**src/rtl/game_pkg.sv**
```systemverilog
// Shared types and constants for the grip-sensor ADC scan path and level mapping.
package game_pkg;

    localparam int unsigned ADC_W   = 12;
    localparam int unsigned SHIFT_W = 4;

    localparam logic CH_P1 = 1'b0;
    localparam logic CH_P2 = 1'b1;

    typedef enum logic [2:0] {
        IDLE,
        REQ,
        WAIT,
        STORE,
        NEXT
    } scan_state_t;

endpackage

```
**src/rtl/level_iir.sv**
```systemverilog
// First-order IIR smoother for one grip channel; the first sample after reset loads directly.
module level_iir
    import game_pkg::*;
(
    input  logic               clk,
    input  logic               reset,
    input  logic               load,
    input  logic [ADC_W-1:0]   x,
    input  logic [SHIFT_W-1:0] shift,
    output logic [ADC_W-1:0]   y,
    output logic               primed
);

    logic signed [ADC_W:0] diff_c;
    logic signed [ADC_W:0] step_c;
    logic [ADC_W-1:0]      y_next_c;

    // y + ((x - y) >>> shift); both operands are in range, so the sum never leaves 0..4095
    always_comb begin
        diff_c   = $signed({1'b0, x}) - $signed({1'b0, y});
        step_c   = diff_c >>> shift;
        y_next_c = ADC_W'($signed({1'b0, y}) + step_c);
    end

    // Filter state: unprimed after reset, first load primes with the raw sample
    always_ff @(posedge clk) begin
        if (reset) begin
            y      <= '0;
            primed <= 1'b0;
        end else if (load) begin
            y      <= primed ? y_next_c : x;
            primed <= 1'b1;
        end
    end

endmodule

```
**src/rtl/adc_scan_scheduler.sv**
```systemverilog
// Time-shares the single ADC between the two grip sensors and publishes smoothed levels.
module adc_scan_scheduler
    import game_pkg::*;
#(
    parameter int unsigned TICK_DIV  = 48000,
    parameter int unsigned DONE_TMO  = 1024,
    parameter int unsigned AVG_SHIFT = 2
) (
    input  logic             clk,
    input  logic             reset,
    input  logic             mode,
    output logic             adc_start,
    output logic             adc_chan,
    input  logic             adc_done,
    input  logic [ADC_W-1:0] adc_data,
    output logic [ADC_W-1:0] p1data,
    output logic [ADC_W-1:0] p2data,
    output logic             p1_valid,
    output logic             p2_valid,
    output logic             tmo_err,
    output logic             ovr_err
);

    localparam int unsigned TICK_W = (TICK_DIV > 1) ? $clog2(TICK_DIV) : 1;
    localparam int unsigned TMO_W  = (DONE_TMO > 1) ? $clog2(DONE_TMO) : 1;
    localparam logic [SHIFT_W-1:0] FILT_SHIFT = SHIFT_W'(AVG_SHIFT);

    scan_state_t state;
    scan_state_t next_state;

    logic [TICK_W-1:0] tick_cnt;
    logic              tick_c;
    logic [TMO_W-1:0]  tmo_cnt;
    logic [TMO_W-1:0]  tmo_cnt_next;
    logic              chan;
    logic              chan_next;
    logic              frame_mode;
    logic              frame_mode_next;
    logic [ADC_W-1:0]  sample;
    logic [ADC_W-1:0]  sample_next;
    logic              tmo_set_c;
    logic              ovr_set_c;
    logic              load_p1_c;
    logic              load_p2_c;
    logic [1:0]        unused_primed;

    assign tick_c   = (tick_cnt == TICK_W'(TICK_DIV - 1));
    assign adc_chan = chan;

    // Free-running frame timer, independent of the scan state
    always_ff @(posedge clk) begin
        if (reset) begin
            tick_cnt <= '0;
        end else if (tick_c) begin
            tick_cnt <= '0;
        end else begin
            tick_cnt <= tick_cnt + TICK_W'(1);
        end
    end

    // Scan state register
    always_ff @(posedge clk) begin
        if (reset) begin
            state <= IDLE;
        end else begin
            state <= next_state;
        end
    end

    // Next-state and datapath control for one scan frame
    always_comb begin
        next_state      = state;
        chan_next       = chan;
        frame_mode_next = frame_mode;
        tmo_cnt_next    = tmo_cnt;
        sample_next     = sample;
        tmo_set_c       = 1'b0;
        ovr_set_c       = tick_c && (state != IDLE);
        load_p1_c       = 1'b0;
        load_p2_c       = 1'b0;

        case (state)
            IDLE: begin
                if (tick_c) begin
                    frame_mode_next = mode;
                    chan_next       = CH_P1;
                    next_state      = REQ;
                end
            end
            REQ: begin
                tmo_cnt_next = '0;
                next_state   = WAIT;
            end
            WAIT: begin
                // A done arriving on the last allowed cycle still counts
                if (adc_done) begin
                    sample_next = adc_data;
                    next_state  = STORE;
                end else if (tmo_cnt == TMO_W'(DONE_TMO - 1)) begin
                    tmo_set_c  = 1'b1;
                    next_state = NEXT;
                end else begin
                    tmo_cnt_next = tmo_cnt + TMO_W'(1);
                end
            end
            STORE: begin
                load_p1_c  = (chan == CH_P1);
                load_p2_c  = (chan == CH_P2);
                next_state = NEXT;
            end
            NEXT: begin
                if (frame_mode && (chan == CH_P1)) begin
                    chan_next  = CH_P2;
                    next_state = REQ;
                end else begin
                    next_state = IDLE;
                end
            end
            default: begin
                next_state = IDLE;
            end
        endcase
    end

    // Registered handshake, strobes and sticky error flags
    always_ff @(posedge clk) begin
        if (reset) begin
            chan       <= CH_P1;
            frame_mode <= 1'b0;
            tmo_cnt    <= '0;
            sample     <= '0;
            adc_start  <= 1'b0;
            p1_valid   <= 1'b0;
            p2_valid   <= 1'b0;
            tmo_err    <= 1'b0;
            ovr_err    <= 1'b0;
        end else begin
            chan       <= chan_next;
            frame_mode <= frame_mode_next;
            tmo_cnt    <= tmo_cnt_next;
            sample     <= sample_next;
            adc_start  <= (next_state == REQ);
            p1_valid   <= load_p1_c;
            p2_valid   <= load_p2_c;
            tmo_err    <= tmo_err | tmo_set_c;
            ovr_err    <= ovr_err | ovr_set_c;
        end
    end

    level_iir u_p1_iir (
        .clk    (clk),
        .reset  (reset),
        .load   (load_p1_c),
        .x      (sample),
        .shift  (FILT_SHIFT),
        .y      (p1data),
        .primed (unused_primed[0])
    );

    level_iir u_p2_iir (
        .clk    (clk),
        .reset  (reset),
        .load   (load_p2_c),
        .x      (sample),
        .shift  (FILT_SHIFT),
        .y      (p2data),
        .primed (unused_primed[1])
    );

endmodule

```
**config.mk**
```make
export PLATFORM = ihp-sg13g2
export DESIGN_NAME = adc_scan_scheduler
export DESIGN_NICKNAME = d
export VERILOG_FILES = /design/src/rtl/game_pkg.sv /design/src/rtl/level_iir.sv /design/src/rtl/adc_scan_scheduler.sv
export SDC_FILE = /design/constraint.sdc
export NUM_CORES = 1
export LEC_CHECK = 0
export ABC_CLOCK_PERIOD_IN_PS = 4450
export BUFFER_PORTS_ARGS = -buffer_cell sg13g2_buf_2
export CAP_MARGIN = 0
export CORE_ASPECT_RATIO = 0.5
export CORE_MARGIN = 35
export CORE_UTILIZATION = 60
export CTS_CLUSTER_DIAMETER = 120
export DETAILED_ROUTE_END_ITERATION = 10
export PLACE_DENSITY = 0.91
export SYNTH_ARGS = -nofsm -noshare
export SYNTH_HDL_FRONTEND = slang
export SYNTH_SLANG_ARGS = --single-unit
```
**constraint.sdc**
```tcl
create_clock -name clk -period 4.45 [get_ports clk]
set_clock_uncertainty 0.2 [all_clocks]
set_input_delay 0.445 -clock clk [delete_from_list [all_inputs] [get_ports clk]]
set_output_delay 0.445 -clock clk [all_outputs]
set_load 0.005 [all_outputs]
```
==> metrics.txt, run 1 <==
outcome complete, but fails checks; failing checks max-fanout violations; max-cap check violation count 0; Worst-path clk slew 0.03 ns; largest family of logic cells by synthesized area simple AND/OR/NAND/NOR gates; GPL Wtd Cong 0.4843; TritonCTS Buffers 17; root buf cell buf_8; Ys Warns 1; antenna viol nets, final 0; non-filler instance count after layout 1020; largest net degree at the start of global routing 17; clock buffer depth 2; Die H 168.6 µm; Post-Syn Area 11670 µm²; max-slew violations 0; setup bufs post-CTS 0; TritonCTS clock tree done; PD cells 131.8 nW/µm²; HPWL after DPL 18400 µm; worst-margin pin slew 0.4060 ns; ys flop type dfrbpq_1; total gr overflow 0; I/O Pins 46; ratio of cells with drive above 1 in the final layout 8.039%; leakage 422.5 nW; Metal2 WL 13240 µm; max-fanout violation count 1; Clk Latency, worst-skew pair 0.30 ns; Metal4 wire len 1787 µm; first-pass GRT wire length 39430 µm; mux cell area share after synthesis 1.244%; wire per inst 24.17 µm; CTS Sinks 74; DIE AREA 45060 µm²; Hold Violations, Final 0; Worst EP arrival 3.28 ns; DRC Markers 0; Simple-Gate Fraction of Synth Area 31.71%; Compound-Gate Fraction of Synth Area 19.34%; fmax 299.7 MHz; H-tree depth 4; final period utilization 74.99%; placed cell count 997; max_slew headroom 83.81%; min cycle time layout 3.337 ns; initial antenna violation count 0; GRT Total Usage 7.072%; core box area 18600 µm²; XOR/XNOR Fraction of Synth Area 7.464%; Avg Vias per Cell 6.548; dpl ws 1.206 ns; Peak VDD IR 3.235 mV; sequential area share after synthesis 31.07%; setup TNS 0 ns; commonest non-fill, non-tap cell in the layout nand2_1; Total Power 0.001707 W; final setup violating endpoints 0; RSZ-0062 raised after global routing no; # Taps 0; CP Class reg -> reg; initial DRC count 683; CP required 4.39 ns; Hold Buf Count CTS 0; highest-count cells in the layout ignoring fill and taps nand2_1 (96), nor2_1 (86), o21ai_1 (85); Syn Inst Count 906; TritonRoute pass-1 iters 5; row count 25; Initial Util 62.74%; crit path setup slack, layout 1.113 ns; DRT Wirelength 24650 µm; Antenna Cells 0; Synth Register Bits 74; post-cts resize count 0; syn_area_per_cell 12.88 µm²; die outline width 267.2 µm; critical path endpoint category flip-flop; vias in the first global route 6264; Metal3 wire len 9618 µm; Final nets 1032; count of input and output buffers 45; CP Max Fanout 8; Via Count 6679; Layout area overhead 10.98%; Fin Hold WS 0.08871 ns; CP Launch Type flip-flop; library cells used by synthesis 39; Min-Delay Path Class reg -> reg
## area by class of cell
| class | count | area [µm²] |
|---|---|---|
| clock buffer | 17 | 749.3 |
| multi-input combinational | 709 | 6973 |
| inverter | 37 | 203.2 |
| timing repair buffer | 103 | 829.2 |
| clock inverter | 6 | 32.66 |
| fill | 902 | 5648 |
| sequential | 74 | 3625 |
| tie | 74 | 537.1 |
## final timing paths
kind	start	endpoint	slack (ns)	depth (start not counted)
hold / removal	ovr_err	ovr_err	0.09	2
setup / recovery	sample[0]	u_p2_iir.y[11]	1.11	15
hold reg to reg	ovr_err	ovr_err	0.09	2
setup reg to reg	sample[0]	u_p2_iir.y[11]	1.11	15
## metrics by stage
step | utilization [%] | area [µm²]
6_report | 69.63 | 12950
4_1_cts | 69.63 | 12950
2_1_floorplan | - | 12200
3_3_place_gp | 65.42 | 12170
3_5_place_dp | 65.42 | 12170
5_1_grt | 69.63 | 12950
## synth_stat cells (15+ instances only)
cell type / number / area [µm²]
and2_1: 23 / 208.7
nor3_1: 44 / 399.2
o21ai_1: 85 / 771.1
nand2b_1: 31 / 281.2
nor2b_1: 24 / 217.7
a21oi_1: 78 / 707.6
a22oi_1: 15 / 162.7
nand2_1: 96 / 696.7
a221oi_1: 25 / 362.9
xnor2_1: 46 / 667.7
dfrbpq_1: 74 / 3625
inv_1: 36 / 196.0
nand4_1: 16 / 174.2
nor2_1: 86 / 624.2
buf_2: 17 / 154.2
buf_1: 53 / 384.7
nand3_1: 29 / 263.1
## critical path, cell delays in order, from the launching register on
cell and delay, ns:
dfrbpq_1 0.26, nand2b_1 0.11, a21o_2 0.13, buf_1 0.16, a21o_1 0.22, o21ai_1 0.10, a221oi_1 0.26, xnor2_1 0.19
a22oi_1 0.11, a221oi_1 0.36, a221oi_1 0.22, o21ai_1 0.19, a221oi_1 0.23, or2_1 0.17, o21ai_1 0.13, nand4_1 0.15
## layer usage
| layer | up-vias | global-route usage (%) | share of wire [%] |
|---|---|---|---|
| Metal1 | 3308 | - | - |
| Metal2 | 3043 | 19.27 | 54 |
| Metal3 | 326 | 9.848 | 39 |
| Metal4 | 2 | 0.2551 | 7.2 |
| Metal5 | - | 0 | 0.032 |
## where the power goes
part	switching [W]	internal [W]
combinational	0.0000170	0.00000583
clock	0.000238	0.000541
sequential	0.00000131	0.000903
## logic make-up after synthesis
group / after synthesis
buffers and inverters: 122
AOI/OAI and AO/OA: 222
muxes: 8
and+or+nand+nor: 419
DFF: 74
other: 1
xor gates and xnor gates: 60
## state kept, by name, summed over array words and instances (netlist names), 3 cells and up
register / cells
state: 3
u_p2_iir.y: 12
tmo_cnt: 10
sample: 12
tick_cnt: 16
u_p1_iir.y: 12
Note: power is estimated with default switching activity, not from simulation.
==> run 2: changes to the inputs <==
- ABC_CLOCK_PERIOD_IN_PS: 4450 -> 3000
- CORE_UTILIZATION: 60 -> 57
- clock period: 4.45 -> 3 ns (I/O delays scaled with it)
==> run 2 against run 1 <==
  * The run still ends with max-fanout violations unresolved
  * Sequential power up 48%
  * Largest cell class unchanged
  * Highest routed layer unchanged
  * Register-to-register slack got worse by 1.0 ns
  * Critical path depth increased by 2
  * Count of clock-buffer cells in the layout is the same
  * Global-route usage shrank 0.28 points
  * Clock power increased by 49%
  * Power is 49% higher
  * Die area up 3.5%
  * Sequential cell count stayed put
  * Combinational power increased by 94%
==> metrics.txt, run 2 (synthesis gave the netlist of run 1 again) <==
Die H 171.2 µm; CTS Sinks 74; dpl cell area 12200 µm²; DIE AREA 46620 µm²; die outline width 272.3 µm; final setup violating endpoints 0; CP Class reg -> reg; Initial Util 58.75%; Worst EP arrival 2.90 ns; clock buffer depth 2; DRC Markers 0; Worst path top cell family by delay compound AO/OA/AOI/OAI gates; largest net degree at the start of global routing 17; DRT Wirelength 25270 µm; slowest CP cell a221oi_1; clock network fraction of total power 45.5%; leakage 477.8 nW; crit path buf inv count 3; ratio of cells with drive above 1 in the final layout 9.537%; Worst-path clk slew 0.03 ns; initial DRC count 676; total gr overflow 0; TritonCTS clock tree done; count of input and output buffers 45; initial antenna violation count 0; reg-to-reg setup timing slack 0.06 ns; CP Max Fanout 8; worst-margin pin slew 0.3313 ns; antenna viol nets, final 0; crit path cell chain nand2b_1 -> a21o_2 -> buf_1 -> a21oi_2 -> nand2_1 -> a221oi_1 -> xor2_1 -> and2_1 -> a221oi_1 -> buf_2 -> a221oi_1 -> o21ai_1 -> a221oi_1 -> buf_1 -> o21ai_1 -> and4_1 -> a21oi_2; HPWL after DPL 18220 µm; max-fanout violation count 1; fill count 942; Avg Vias per Cell 6.424; commonest non-fill, non-tap cell in the layout buf_1; max-cap check violation count 0; root buf cell buf_8; crit-path max cell delay 0.31 ns; Min-Delay Path Class in -> reg; final period utilization 97.87%; fmax 340.6 MHz; Peak VDD IR 9.949 mV; max_slew headroom 86.79%; TritonRoute pass-1 iters 5; Clk Latency, worst-skew pair 0.29 ns; PD cells 187.1 nW/µm²; GRT Total Usage 6.796%; outcome complete, but fails checks; # Taps 0; critical path endpoint category flip-flop; Worst path most repeated cell a221oi_1; core box area 19860 µm²; Gate power share 1.7%; GPL Wtd Cong 0.4770; H-tree depth 4; wire per inst 23.39 µm; Antenna Cells 0; min cycle time layout 2.936 ns; CP required 2.97 ns; Layout area overhead 16.40%; Final nets 1092; Fin Hold WS 0.05707 ns; Seq pwr share 52.8%; failing checks max-fanout violations; Via Count 6938; max-slew violations 0; vias in the first global route 6141; sw power 0.0003807 W; Int Power 0.002160 W; I/O Pins 46; TritonCTS Buffers 17; row count 26; Hold Violations, Final 0; CP Launch Type flip-flop; Net Sw Frac 14.98%; first-pass GRT wire length 38460 µm; max FFs per register 16; highest-count cells in the layout ignoring fill and taps buf_1 (97), nand2_1 (94), nor2_1 (85), o21ai_1 (85), a21oi_1 (78); fin area 13580 µm²; Total Power 0.002541 W; largest register by flop count tick_cnt
-- run 2: power groups by stage --
stage / registers [W] / clock network [W] / logic [W]
2_1_floorplan: 0.00135 / 0 / 0.0000204
4_1_cts: 0.00134 / 0.00117 / 0.0000423
3_3_place_gp: 0.00135 / 0 / 0.0000311
3_5_place_dp: 0.00135 / 0 / 0.0000316
6_report: 0.00134 / 0.00116 / 0.0000444
5_1_grt: 0.00134 / 0.00121 / 0.0000494
-- run 2: routing by layer --
layer   vias to the layer above  track usage [%]  wire [µm]
Metal2                     3103            18.72      13400
Metal3                      411            9.154       9463
Metal4                        2           0.4270       2399
Metal5                        -                0          2
Metal1                     3422                -          -
-- run 2: layout make-up --
class / count / area [µm²] / share of cell area [%]
tie: 74 / 537.1 / 3.954
clock inverter: 6 / 32.66 / 0.2404
sequential: 74 / 3634 / 26.76
multi-input combinational: 709 / 7000 / 51.54
clock buffer: 17 / 749.3 / 5.517
inverter: 37 / 206.8 / 1.523
timing repair buffer: 163 / 1422 / 10.47
-- run 2: worst register-to-register path: stages (launching register included) --
cell and delay [ns]:
dfrbpq_2 0.22, nand2b_1 0.10, a21o_2 0.16, buf_1 0.08, a21oi_2 0.09, nand2_1 0.08
a221oi_1 0.27, xor2_1 0.21, and2_1 0.13, a221oi_1 0.08, buf_2 0.11, a221oi_1 0.23
o21ai_1 0.17, a221oi_1 0.31, buf_1 0.16, o21ai_1 0.06, and4_1 0.11, a21oi_2 0.05
-- run 2: through the flow --
step                utilization (%)  cells  setup slack (ns)  setup TNS [ns]
finish                        68.39   1080           0.06376               0
global route                  68.39   1080          -0.09211         -0.2725
CTS                           66.71   1043         -0.001198       -0.001198
detailed placement            61.41   1001          -0.05133         -0.1012
global placement              61.41   1001            0.1616               0
floorplan                         -    979            0.3756               0
-- run 2: final timing paths --
path / end / from / cells past startpoint
max: u_p2_iir.y[10] / sample[0] / 17
min reg2reg: tmo_cnt[9] / tmo_cnt[9] / 2
min: tmo_cnt[0] / adc_done / 4
max reg2reg: u_p2_iir.y[10] / sample[0] / 17
-- run 2: repair_timing --
action / 4_1_cts / 5_1_grt
hold endpoints to repair: 15 / 0
setup endpoints to repair: 5 / 8
pin swaps: 4 / 29
setup buffers: 6 / 37
hold buffers: 13 / 0
gates resized for setup: 1 / 17
